<file path="src/rtl/clk_rst_seq.sv">
// Lock-qualified reset sequencer: debounces the synchronized CCC lock, then releases
// core, peripheral and application resets in order; any lock drop reasserts all three.
module clk_rst_seq #(
   parameter int LOCK_DEBOUNCE = 1024,
   parameter int STAGE_DELAY   = 64,
   parameter int SW_HOLD       = 16
) (
   input  logic       FAB_CLK,
   input  logic       RESET,
   input  logic       FAB_LOCK,
   input  logic       SW_RST_REQ,
   input  logic       CLR_STATUS,
   output logic [2:0] RST_OUT,
   output logic       READY,
   output logic       LOCK_LOST,
   output logic [7:0] LOSS_CNT
);

   localparam int REL_LEN = 3 * STAGE_DELAY;
   localparam int MAX_AB  = (LOCK_DEBOUNCE > REL_LEN) ? LOCK_DEBOUNCE : REL_LEN;
   localparam int CNT_MAX = (MAX_AB > SW_HOLD) ? MAX_AB : SW_HOLD;
   localparam int CW      = $clog2(CNT_MAX + 1);

   localparam logic [CW-1:0] DEB_LAST  = CW'(LOCK_DEBOUNCE - 1);
   localparam logic [CW-1:0] STG0_LAST = CW'(STAGE_DELAY - 1);
   localparam logic [CW-1:0] STG1_LAST = CW'(2 * STAGE_DELAY - 1);
   localparam logic [CW-1:0] STG2_LAST = CW'(3 * STAGE_DELAY - 1);
   localparam logic [CW-1:0] SW_LAST   = CW'(SW_HOLD - 1);

   localparam logic [1:0] ST_WAIT_LOCK = 2'd0;
   localparam logic [1:0] ST_RELEASE   = 2'd1;
   localparam logic [1:0] ST_RUN       = 2'd2;
   localparam logic [1:0] ST_SW_RESET  = 2'd3;

   logic          lock_meta_q;
   logic          lock_s_q;
   logic [1:0]    state_q,    state_d;
   logic [CW-1:0] cnt_q,      cnt_d;
   logic [2:0]    rst_q,      rst_d;
   logic          ready_q,    ready_d;
   logic          lost_q,     lost_d;
   logic [7:0]    loss_cnt_q, loss_cnt_d;
   logic [7:0]    loss_base;

   always_ff @(posedge FAB_CLK) begin
      if (RESET) begin
         lock_meta_q <= 1'b0;
         lock_s_q    <= 1'b0;
      end else begin
         lock_meta_q <= FAB_LOCK;
         lock_s_q    <= lock_meta_q;
      end
   end

   // A clear coinciding with a loss restarts the count from this loss.
   assign loss_base = CLR_STATUS ? 8'd0 : loss_cnt_q;

   always_comb begin
      state_d    = state_q;
      cnt_d      = cnt_q;
      rst_d      = rst_q;
      ready_d    = ready_q;
      lost_d     = lost_q;
      loss_cnt_d = loss_cnt_q;

      if (CLR_STATUS) begin
         lost_d     = 1'b0;
         loss_cnt_d = 8'd0;
      end

      if (state_q != ST_WAIT_LOCK && !lock_s_q) begin
         state_d    = ST_WAIT_LOCK;
         cnt_d      = '0;
         rst_d      = 3'b111;
         ready_d    = 1'b0;
         lost_d     = 1'b1;
         loss_cnt_d = (loss_base == 8'hFF) ? loss_base : loss_base + 8'd1;
      end else begin
         case (state_q)
            ST_WAIT_LOCK: begin
               rst_d   = 3'b111;
               ready_d = 1'b0;
               if (!lock_s_q) begin
                  cnt_d = '0;
               end else if (cnt_q == DEB_LAST) begin
                  state_d = ST_RELEASE;
                  cnt_d   = '0;
               end else begin
                  cnt_d = cnt_q + 1'b1;
               end
            end
            ST_RELEASE: begin
               cnt_d = cnt_q + 1'b1;
               if (cnt_q == STG0_LAST) rst_d[0] = 1'b0;
               if (cnt_q == STG1_LAST) rst_d[1] = 1'b0;
               if (cnt_q == STG2_LAST) begin
                  rst_d   = 3'b000;
                  ready_d = 1'b1;
                  state_d = ST_RUN;
                  cnt_d   = '0;
               end
            end
            ST_RUN: begin
               rst_d   = 3'b000;
               ready_d = 1'b1;
               if (SW_RST_REQ) begin
                  state_d = ST_SW_RESET;
                  rst_d   = 3'b111;
                  ready_d = 1'b0;
                  cnt_d   = '0;
               end
            end
            ST_SW_RESET: begin
               rst_d   = 3'b111;
               ready_d = 1'b0;
               if (cnt_q == SW_LAST) begin
                  state_d = ST_RELEASE;
                  cnt_d   = '0;
               end else begin
                  cnt_d = cnt_q + 1'b1;
               end
            end
            default: begin
               state_d = ST_WAIT_LOCK;
               cnt_d   = '0;
               rst_d   = 3'b111;
               ready_d = 1'b0;
            end
         endcase
      end
   end

   always_ff @(posedge FAB_CLK) begin
      if (RESET) begin
         state_q    <= ST_WAIT_LOCK;
         cnt_q      <= '0;
         rst_q      <= 3'b111;
         ready_q    <= 1'b0;
         lost_q     <= 1'b0;
         loss_cnt_q <= 8'd0;
      end else begin
         state_q    <= state_d;
         cnt_q      <= cnt_d;
         rst_q      <= rst_d;
         ready_q    <= ready_d;
         lost_q     <= lost_d;
         loss_cnt_q <= loss_cnt_d;
      end
   end

   assign RST_OUT   = rst_q;
   assign READY     = ready_q;
   assign LOCK_LOST = lost_q;
   assign LOSS_CNT  = loss_cnt_q;

endmodule
</file>
<file path="config.mk">
export PLATFORM = ihp-sg13g2
export DESIGN_NAME = clk_rst_seq
export DESIGN_NICKNAME = d
export VERILOG_FILES = /design/src/rtl/clk_rst_seq.sv
export SDC_FILE = /design/constraint.sdc
export NUM_CORES = 1
export LEC_CHECK = 0
export ABC_AREA = 1
export BUFFER_PORTS_ARGS = -buffer_cell sg13g2_buf_2
export CORE_MARGIN = 20
export CORE_UTILIZATION = 40
export CTS_CLUSTER_DIAMETER = 120
export CTS_CLUSTER_SIZE = 8
export DETAILED_ROUTE_END_ITERATION = 16
export PLACE_DENSITY = 0.63
export SYNTH_ARGS = -nofsm -noshare
export SYNTH_HDL_FRONTEND = slang
export SYNTH_SLANG_ARGS = --single-unit
export TNS_END_PERCENT = 100
</file>
<file path="constraint.sdc">
create_clock -name FAB_CLK -period 2.51 [get_ports FAB_CLK]
set_clock_uncertainty 0.15 [all_clocks]
set_input_delay 0.251 -clock FAB_CLK [delete_from_list [all_inputs] [get_ports FAB_CLK]]
set_output_delay 0.251 -clock FAB_CLK [all_outputs]
set_load 0.02 [all_outputs]
</file>
Yosys cells after proc, flatten, opt, wreduce, memory -nomap -nowiden. Index checks and enable logic that the tools add are counted.

Register bits: 28. Latch bits: 0. Bits in writable memories: 0. Memory bits (read-only): 0. Bits of input ports: 5. Output and inout port bits: 13. Word-level logic and storage cells: 61. Memories: 0.

Add/sub/neg operators: 2. Multipliers: 0. Div/mod/pow operators: 0. Magnitude comparators: 0. Eq/ne operators: 16. Shift operators: 0. Mux-type cells: 25. Bitwise operators: 0. Reductions and logical operators: 8.

Operator list (count): $mux 11 (5); $pmux 11 s4 (1); $mux 8 (3); $add 11x1->11 const B (1); $eq 11x10->1 const B (1); $eq 11x4->1 const B (1); $eq 11x6->1 const B (1); $eq 11x7->1 const B (1); $eq 11x8->1 const B (1); $mux 2 (5); $ne 2x2->1 const B (5); $pmux 3 s3 (1); $add 8x1->8 const B (1); $eq 8x8->1 const B (1); $pmux 2 s4 (1); $mux 1 (6); $mux 3 (2); $ne 3x3->1 const B (2); $reduce_and 5->1 (1); $eq 2x2->1 const B (2); $reduce_bool 2->1 (2); $reduce_or 2->1 (2); $pmux 1 s3 (1); $eq 2x1->1 const B (1); other kinds (3) (3).

Logic depth before layout (Yosys ltp). Gate-level depths: netlist (run 1).

Word-level depth: 4. Mapped depth: 9. Depth with buffers taken out: 9.

Worst setup path before layout (run 1). OpenSTA, ideal clock, no wires.

Path type: register to register. Start: register state_q[0]. End: register loss_cnt_q[6] (netlist: LOSS_CNT[6]). Library setup time: 0.126 ns. Data arrival time: 0.896 ns. Required time: 2.234 ns. Slack: 1.338 ns. Stages on the path, launching flop included: 10. Path buffers: 0. Clock period less this slack: 1.172 ns. Cell sequence: dfrbpq_1 -> nor2_1 -> nor2_2 -> and3_2 -> nand2_2 -> nor2b_2 -> nand2_1 -> o21ai_1 -> nand2_1 -> a21oi_1.

Word-level cells in the longest chain between the ends: 3.

Ends and longest elaborated chain: start: declaration (line 37) `logic [1:0] state_q, state_d;`; start signal: assignment (line 142) `state_q <= state_d;`; $reduce_bool 2->1 (line 71) `if (state_q != ST_WAIT_LOCK && !lock_s_q) begin`; $logic_and 1x1->1 (line 71); $mux 8 (line 71); end signal: assignment (line 147) `loss_cnt_q <= loss_cnt_d;`; end: declaration (line 42) `logic [7:0] loss_cnt_q, loss_cnt_d;`.

No other way between the ends. A chain may end at the register's enable or synchronous reset.

Final worst setup path (run 1).
Start: register state_q[0]. End: register rst_q[2] (netlist: RST_OUT[2]).

Word-level cells in the longest chain between the ends: 3. Elaborated cells on any way between the ends: 10. Classes of those cells: eq/ne (4); mux (1); reduce/logical (5).

Ends and longest elaborated chain: $eq 2x2->1 (tied with other cells) (line 79) `case (state_q)`; $reduce_or 2->1 (no source line) / $logic_and 1x1->1 (equally long branches); $pmux 3 s3 / $reduce_or 2->1 (equally long branches); end signal: assignment (line 144) `rst_q <= rst_d;`; end: declaration (line 39) `logic [2:0] rst_q, rst_d;`.

Parallel ways exist; a longest one is shown, timed or not.

==> impl_results.md, run 1 <==
* Crit-path slowest cell: dfrbpq_1
* Num ports at 18
* Input/output buffers at 17
* Die height at 121.0 µm
* GRT Overall Usage at 0.04233
* Largest net degree at the start of global routing at 9
* Root buf cell: buf_4
* Initial core utilization at 0.4307
* Routed len/inst at 17.93 µm
* Top cell type's share of synthesized area at 0.5225
* 1st-iter DRT viols at 53
* Setup repair bufs after CTS at 0
* Switching share of power at 0.1460
* Placement Rows at 20
* R2R Setup Slk at 1130 ps
* Worst r2r path cells at 8
* Routed wl Metal3 at 1.810 mm
* Drt via density at 5.276
* Routability cong. at 0.4773
* Max-Cap Viols at 0
* Peak Freq at 722.2 MHz
* Metal4 WL at 45 µm
* CTS buffer count at 5
* Leakage Power at 198.2 nW
* Metal2 Wirelength at 2.177 mm
* Hold-fix buffers at CTS at 0
* Combinational fraction of design power at 0.047
* Critical path startpoint: state_q[0]
* Rel. slew slack at 0.8949
* Clk pin slew, worst setup/hold paths at 50 ps
* DP HPWL at 3.198 mm
* VDD IR max at 4005 µV
* Yosys warns at 1
* Crit path DAT at 1320 ps
* CP max stage delay at 240 ps
* Final routed DRC violation total at 0
* Post-Syn Instances at 175
* H-tree depth at 2
* CTS tree: built
* RSZ-0062 raised after global routing: no
* Post-synth top area cell: dfrbpq_1
* Setup-failing EPs final at 0
* Fin. Hold Viols at 0
* Fin nets at 232
* Reg2reg start: state_q[0]
* CP Cell Sequence: nor2_1, nor2_2, nor2_1, inv_1, buf_1, a21oi_1, inv_1, a21o_1
* Mapped Area at 0.002625 mm²
* Detail Route Antenna Nets at 0
* Main area contributors after synthesis: dfrbpq_1, nand2_1, nor2_1
* Pre-antenna DRT Iters at 4
* Synthesis-stage register bit count at 28
* Startpoint Class: register
* Reg-to-reg endpoint: RST_OUT[2]
* Final min period at 1385 ps
* Die ar. at 0.01464 mm²
* Worst setup EP type: register
* Grt total ovfl at 0
* Setup Total Neg Slack at 0 ps
* CTS Buffer Depth at 2
* Post-layout util at 0.5012
* CP required at 2440 ps
* WL final at 4.034 mm
* Max-fanout violation count at 0
* Well tap count at 0
* Multi-input gate area at 0.001119 mm²
* Slew @ Worst Pin at 263.6 ps
* Area Growth Syn to Fin at 16.38%
* Clock network power share at 0.201
* Via count at 1187
* Vias in the first global route at 1275
* Count of filler cells inserted in the layout at 367
* Crit Path Max Fanout at 8
* Clock latency on the worst-skew pair at 190 ps
* Final period util at 0.5516
* Core area at 0.006096 mm²
* Pins Over Slew Limit at 0
* Levels on crit path at 8
* Buf+Inv Stages, Crit Path at 3
* P_sw at 0.1179 mW
* Avg Inst Size Synth at 15.00 µm²
* Register area share after synthesis at 0.5225
* First-pass GRT wire length at 6.847 mm
* Reg area at 0.001372 mm²
* Seq pwr share at 0.752
* CTS sink cnt at 28
* Ant. Diodes at 0
* Share of cells above drive strength 1 at 0.1600
* Status: complete, no violations
* Cts repair resizes at 0
* Commonest non-fill, non-tap cells in the layout: dfrbpq_1, tiehi, nor2_1, nand2_1, inv_1
* Hold Crit Class: primary input to register
* Initial antenna violation count at 0
* Critical Path End: RST_OUT[2]
* Cell Int Power at 0.6896 mW
* Netlist cell types at 24
* Chip Width at 121.0 µm
* Setup Crit Path Kind: register to register
* Crit path max-delay family: simple AND/OR/NAND/NOR gates
* Power per cell area at 264.4 mW/mm²
-- per-stage QoR --
stage                     setup WS (ps)  hold slack, ps  cells  instance area, µm²  power [mW]
after global routing              932.3           44.81    225                3055      0.8425
final                              1125           60.63    225                3055      0.8078
after global placement             1095           100.5    220                2983      0.6541
after CTS                          1098           51.76    225                3055      0.8172
after floorplan                    1338           96.36    202                2821      0.6412
after detailed placement           1114           101.3    220                2983      0.6538
-- cell families (layout without fill, tap and decap cells) --
family / count (synthesis) / count (layout) / share of synthesized area
compound gates: 28 / 28 / 0.1016
xor+xnor: 2 / 2 / 0.01106
buf+inv: 23 / 46 / 0.04838
flops: 28 / 28 / 0.5225
other cells: 1 / 28 / 0.002764
simple gates: 93 / 93 / 0.3138
-- layout make-up --
| type | instances | share of cell area |
|---|---|---|
| multi-input cells | 123 | 0.3664 |
| clock buffers | 5 | 0.02375 |
| flip-flops and latches | 28 | 0.4489 |
| tie cells | 28 | 0.06651 |
| inverters | 22 | 0.03919 |
| repair buffers | 19 | 0.05523 |
-- sequential cells by signal (all words and copies together), names as in the netlist --
register and flops:
READY 1, RST_OUT 3, cnt_q 11, lock_meta_q 1, LOSS_CNT 8, lock_s_q 1
state_q 2, LOCK_LOST 1
-- power groups by stage --
stage | Clock (mW) | Sequential, mW | Combinational [mW]
finish | 0.162 | 0.608 | 0.0376
global route | 0.192 | 0.607 | 0.0436
CTS | 0.172 | 0.607 | 0.0378
global placement | 0 | 0.616 | 0.0380
detailed placement | 0 | 0.616 | 0.0377
floorplan | 0 | 0.617 | 0.0239
-- synth_stat cells (all sizes together) --
| cell | instances |
|---|---|
| nor3 | 13 |
| xnor2 | 2 |
| nor4 | 4 |
| and2 | 1 |
| nand3 | 8 |
| nor2 | 27 |
| dfrbpq | 28 |
| buf | 1 |
| a21oi | 18 |
| o21ai | 7 |
| nand2b | 1 |
| nand2 | 27 |
| a21o | 2 |
| or2 | 1 |
| a221oi | 1 |
| nand4 | 2 |
| tiehi | 1 |
| and3 | 1 |
| inv | 22 |
| nor2b | 8 |
-- worst min-delay path by stage --
| stage | start | end | slack (ps) | depth (start not counted) |
|---|---|---|---|---|
| floorplan | lock_meta_q | lock_s_q | 100 | 1 |
| global placement | lock_meta_q | lock_s_q | 100 | 1 |
| detailed placement | lock_meta_q | lock_s_q | 100 | 1 |
| CTS | FAB_LOCK | lock_meta_q | 50 | 2 |
| global route | FAB_LOCK | lock_meta_q | 40 | 2 |
| finish | FAB_LOCK | lock_meta_q | 60 | 2 |
-- layer usage --
metal	track usage	part of all wire
Metal2	0.1002	0.54
Metal5	0	0
Metal4	0	0.011
Metal3	0.07230	0.45
-- worst register-to-register path, stage delays in order, from the launching register on --
cell	delay [ps]
dfrbpq_1	240
nor2_1	160
nor2_2	90
nor2_1	90
inv_1	60
buf_1	150
a21oi_1	160
inv_1	70
a21o_1	110
No activity file was read; power rests on OpenSTA's default activity.
==> inputs of run 2 (changes only) <==
Clock period 2.51 ns to 1.3 ns, I/O delays scaled along.
==> run 2 against run 1 <==
Against the previous run: hold slack gained 8.3 ps; routed wire length is 11% higher; setup slack worse by 1000 ps; via count increased by 5.1%; maximum frequency up 13%; critical path depth stayed put; sequential power is 92% higher; core utilization grew 3.7 points; non-clock buffer count rose by 19; sequential share of layout area down 2.9 points; die area did not move; critical path type unchanged; critical endpoint is now state_q[0]; largest power group unchanged; highest routed layer unchanged.
==> impl_results.md, run 2 (synthesized netlist as in run 1, its figures left out) <==
* Status: complete, no violations
* Worst setup EP type: register
* Peak Freq at 817.6 MHz (+13%)
* Final routed DRC violation total at 0 (unchanged)
* RSZ-0062 raised after global routing: yes
* Initial antenna violation count at 0 (unchanged)
* Leakage Power at 184.8 nW (-6.8%)
* Worst r2r path cells at 8 (unchanged)
* Reg area at 0.001379 mm² (+0.53%)
* Multi-input gate area at 0.001165 mm² (+4.1%)
* Setup-failing EPs final at 0 (unchanged)
* Ant. Diodes at 0 (unchanged)
* Max-Cap Viols at 0 (unchanged)
* Commonest non-fill, non-tap cells in the layout: tiehi, dfrbpq_1, nand2_1
* Critical path startpoint: cnt_q[2]
* Hold_ws at 68.97 ps (+8.336 ps)
* Area Growth Syn to Fin at 24.95%
* GRT Overall Usage at 0.04540 (+0.003074)
* Levels on crit path at 8 (unchanged)
* H-tree depth at 2 (unchanged)
* R2R Setup Slk at 80 ps (-1050 ps)
* Initial core utilization at 0.4307 (unchanged)
* DP Cell Count at 229 (+4.1%)
* CP Cell Sequence: nand2_2, nor2_2, nand3_1, nor3_2, nor2_2, nor3_2, nand2_1, a21oi_1
* WL final at 4.475 mm (+11%)
* 1st-iter DRT viols at 28 (-47%)
* Setup Total Neg Slack at 0 ps (unchanged)
* Die height at 121.0 µm (unchanged)
* Placed instance area at 0.003048 mm² (+2.2%)
* Vias in the first global route at 1339 (+5.0%)
* Slew @ Worst Pin at 161.5 ps (-102.1 ps)
* Pre-CTS setup slack at 31.40 ps (-1082 ps)
* Via count at 1247 (+5.1%)
* Input/output buffers at 17 (unchanged)
* CP max stage delay at 200 ps (-40 ps)
* Power per cell area at 482.1 mW/mm² (+82%)
* Die ar. at 0.01464 mm² (unchanged)
* Critical Path End: state_q[0]
* Reg with most FFs: cnt_q
* Pins Over Slew Limit at 0 (unchanged)
* Crit path max-delay family: simple AND/OR/NAND/NOR gates
* Max-fanout violation count at 0 (unchanged)
* Total power after layout at 1.581 mW (+96%)
* Final min period at 1223 ps (-161.4 ps)
* VDD IR max at 5074 µV (+27%)
* Setup Crit Path Kind: register to register
* Clk pin slew, worst setup/hold paths at 50 ps (about the same)
* Root buf cell: buf_4
* Clock latency on the worst-skew pair at 200 ps (about the same)
* Num ports at 18 (unchanged)
* Rel. slew slack at 0.9356 (+0.04074)
* Commonest non-fill, non-tap cell in the layout: tiehi
* Count of filler cells inserted in the layout at 366 (-0.27%)
* Routability cong. at 0.4769 (about the same)
* CP required at 1220 ps (-1220 ps)
* CTS tree: built
* CTS Buffer Depth at 2 (unchanged)
* Share of cells above drive strength 1 at 0.2090 (+0.04902)
* Design area at 0.003280 mm² (+7.4%)
* Reg-to-reg endpoint: state_q[0]
* Well tap count at 0 (unchanged)
* Detail Route Antenna Nets at 0 (unchanged)
* Max FFs per register at 11 (unchanged)
* Routed len/inst at 18.34 µm (+2.3%)
* Post-layout util at 0.5381 (+0.03690)
* DP HPWL at 3.457 mm (+8.1%)
* Placement Rows at 20 (unchanged)
* Final period util at 0.9409 (+0.3893)
* Reg2reg start: cnt_q[2]
* Startpoint Class: register
* CTS buffer count at 5 (unchanged)
* Hold Crit Class: primary input to register
* Chip Width at 121.0 µm (unchanged)
* Pre-antenna DRT Iters at 4 (unchanged)
* CTS sink cnt at 28 (unchanged)
* Buf+Inv Stages, Crit Path at 0 (-3)
* Worst Setup Slack, final at 76.84 ps (-1049 ps)
* Grt total ovfl at 0 (unchanged)
* Crit Path Max Fanout at 6 (-2)
* Fin nets at 251 (+8.2%)
* Largest net degree at the start of global routing at 8 (-1)
* Core area at 0.006096 mm² (unchanged)
* Crit path DAT at 1150 ps (-170 ps)
* Drt via density at 5.111 (-3.1%)
* Fin cells at 244 (+8.4%)
* Crit-path slowest cell: dfrbpq_2
* Fin. Hold Viols at 0 (unchanged)
* First-pass GRT wire length at 7.315 mm (+6.8%)
run 2: metal layers:
| metal | routed length [µm] | track usage |
|---|---|---|
| Metal2 | 2476 | 0.1068 |
| Metal3 | 1953 | 0.07806 |
| Metal4 | 46 | 0 |
| Metal5 | 0 | 0 |
run 2: worst min-delay path by stage:
stage                            from           to  slack (ps)  cells after the start
after floorplan                 RESET  LOSS_CNT[0]          40                      1
after detailed placement  lock_meta_q     lock_s_q         100                      1
after CTS                  CLR_STATUS  LOSS_CNT[6]          50                      4
after global routing       CLR_STATUS  LOSS_CNT[6]          80                      4
final                      CLR_STATUS  LOSS_CNT[6]          70                      4
after global placement    lock_meta_q     lock_s_q         100                      1
run 2: repair_timing:
action                                  4_1_cts  5_1_grt
endpoints found under the setup margin        0       14
hold endpoints to repair                      4        0
gates resized for setup                       0       15
setup buffers                                 0        7
hold buffers                                  3        0
run 2: worst register-to-register path: cells and delay by family (launching register included):
kind / cells / stage delay (ps)
flops: 1 / 200
compound gates: 1 / 60
simple gates: 7 / 700
run 2: cell type report:
class                   instances  share of cell area
repair buffers                 38              0.1034
tie cells                      28             0.06195
inverters                      22             0.03706
clock buffers                   5             0.02212
multi-input cells             123              0.3551
flip-flops and latches         28              0.4204
run 2: where the power goes:
group | internal (mW) | switching (mW)
Combinational | 0.0323 | 0.0569
Clock | 0.142 | 0.177
Sequential | 1.17 | 0.00535
Total | 1.34 | 0.239
==> inputs of run 3 (changes only) <==
Settings changed: PLACE_DENSITY 0.63 to 0.64.
==> run 3 against run 2 <==
Against the previous run: routed wire length stayed put; power is 0.14% lower; sequential power hardly changed; global-route usage hardly changed; sequential share of layout area is 0.061 points lower; maximum frequency is 1.9% lower; first-iteration DRC count is 7.1% higher; critical path depth stayed put; final cell count is 1.6% higher; design area is 0.28% higher; non-clock buffer count is 4 higher; largest cell class unchanged.
==> impl_results.md, run 3 (synthesized netlist as in run 1, its figures left out) <==
* Vias in the first global route at 1329 (-0.75%)
* Layer with the highest usage: Metal2
* Well tap count at 0 (unchanged)
* Setup-failing EPs final at 0 (unchanged)
* Final routed DRC violation total at 0 (unchanged)
* Num ports at 18 (unchanged)
* VDD IR max at 3848 µV (-24%)
* Fin nets at 255 (+1.6%)
* Grt total ovfl at 0 (unchanged)
* RSZ-0062 raised after global routing: no
* Chip Width at 121.0 µm (unchanged)
* Ant. Diodes at 0 (unchanged)
* CP required at 1220 ps (about the same)
* Power per cell area at 480.0 mW/mm² (-0.42%)
* Share of cells above drive strength 1 at 0.1976 (-0.01144)
* Routability cong. at 0.4863 (+2.0%)
* Largest net degree at the start of global routing at 8 (unchanged)
* Clock latency on the worst-skew pair at 190 ps (about the same)
* Initial antenna violation count at 0 (unchanged)
* Crit path max-delay family: simple AND/OR/NAND/NOR gates
* Via count at 1271 (+1.9%)
* Max-fanout violation count at 0 (unchanged)
* Hold_ws at 64.01 ps (-4.960 ps)
* Crit Path Max Fanout at 3 (-3)
* Core area at 0.006096 mm² (unchanged)
* Crit path DAT at 1170 ps (+20 ps)
* Max FFs per register at 11 (unchanged)
* Final period util at 0.9594 (+0.01854)
* DP HPWL at 3.522 mm (+1.9%)
* Input/output buffers at 17 (unchanged)
* Startpoint Class: register
* Status: complete, no violations
* Pins Over Slew Limit at 0 (unchanged)
* CTS tree: built
* Placed instance area at 0.003063 mm² (+0.48%)
* CP Cell Sequence: nand2_2, nor2_2, nand3_1, nor3_2, nor2_2, nor3_2, nand2_2, a21oi_2
* Design area at 0.003290 mm² (+0.28%)
* H-tree depth at 2 (unchanged)
* Rel. slew slack at 0.9108 (-0.02480)
* 1st-iter DRT viols at 30 (+7.1%)
* Setup Total Neg Slack at 0 ps (unchanged)
* Die ar. at 0.01464 mm² (unchanged)
* Drt via density at 5.125 (+0.28%)
* CP max stage delay at 200 ps (about the same)
* Area Growth Syn to Fin at 25.29%
* CTS buffer count at 5 (unchanged)
* WL final at 4.475 mm (unchanged)
* Clk pin slew, worst setup/hold paths at 50 ps (about the same)
* First-pass GRT wire length at 7.315 mm (unchanged)
* Max-Cap Viols at 0 (unchanged)
* Routed len/inst at 18.04 µm (-1.6%)
* Metal2 track demand over resource at 0.1098 (+0.002976)
* Die height at 121.0 µm (unchanged)
* Crit-path slowest cell: dfrbpq_2
* Slew @ Worst Pin at 223.7 ps (+62.19 ps)
* Fin. Hold Viols at 0 (unchanged)
* Detail Route Antenna Nets at 0 (unchanged)
* Buf+Inv Stages, Crit Path at 0 (unchanged)
* CTS sink cnt at 28 (unchanged)
* Peak Freq at 801.8 MHz (-1.9%)
* Hold Crit Class: primary input to register
* Reg with most FFs: cnt_q
* Root buf cell: buf_4
* Leakage Power at 185.4 nW (+0.28%)
* Count of filler cells inserted in the layout at 364 (-0.55%)
* CTS Buffer Depth at 2 (unchanged)
* Initial core utilization at 0.4307 (unchanged)
* Worst setup EP type: register
* Pre-antenna DRT Iters at 4 (unchanged)
* Commonest non-fill, non-tap cell in the layout: tiehi
* GRT Overall Usage at 0.04518 (-0.0002145)
* GRT Metal3 Usage at 0.07506 (-0.003002)
* R2R Setup Slk at 50 ps (-20 ps)
* Metal4 Usage GRT at 0 (unchanged)
* Commonest non-fill, non-tap cells in the layout: tiehi, dfrbpq_1, nor2_1
* Placement Rows at 20 (unchanged)
* Final min period at 1247 ps (+24.11 ps)
* Setup Crit Path Kind: register to register
[run 3: final timing paths]
path          startpoint     endpoint  depth (start not counted)
max             cnt_q[2]   state_q[0]                          8
min           CLR_STATUS  LOSS_CNT[6]                          4
max reg2reg     cnt_q[2]   state_q[0]                          8
min reg2reg  lock_meta_q     lock_s_q                          1
[run 3: metrics by stage]
stage	cells	setup WS [ps]	power (mW)	utilization
after detailed placement	231	40.55	1.268	0.5024
final	248	52.74	1.579	0.5396
after floorplan	202	128.1	1.238	-
after CTS	239	16.79	1.583	0.5223
after global routing	248	0.1366	1.633	0.5396
after global placement	231	73.77	1.267	0.5024
[run 3: area by class of cell]
cell class                 count  area, µm²  area share
clock buffer                   5      72.58     0.02206
inverter                      22      121.6     0.03696
multi-input combinational    123       1147      0.3486
sequential                    28       1381      0.4197
tie                           28      203.2     0.06178
timing repair buffer          42      364.7      0.1109
[run 3: power by group]
part           internal (mW)  switching [mW]  total (mW)
Combinational         0.0357          0.0576      0.0933
Clock                  0.142           0.169       0.311
Sequential              1.17         0.00614        1.17
[run 3: per-layer routing]
layer   vias to the layer above  wire length, µm
Metal1                      717                -
Metal2                      542             2444
Metal5                        -                0
Metal4                        0               27
Metal3                       12             2003
[run 3: repair_timing]
| action | in CTS | in global routing |
|---|---|---|
| hold buffers | 3 | 0 |
| gates resized for setup | 0 | 13 |
| endpoints found under the setup margin | 0 | 18 |
| endpoints found under the hold margin | 4 | 0 |
| setup buffers | 0 | 9 |
[run 3: worst register-to-register path, stage by stage, from the launching register on]
cell and delay (ps):
dfrbpq_2 200, nand2_2 60, nor2_2 80, nand3_1 170, nor3_2 160, nor2_2 80
nor3_2 90, nand2_2 70, a21oi_2 60
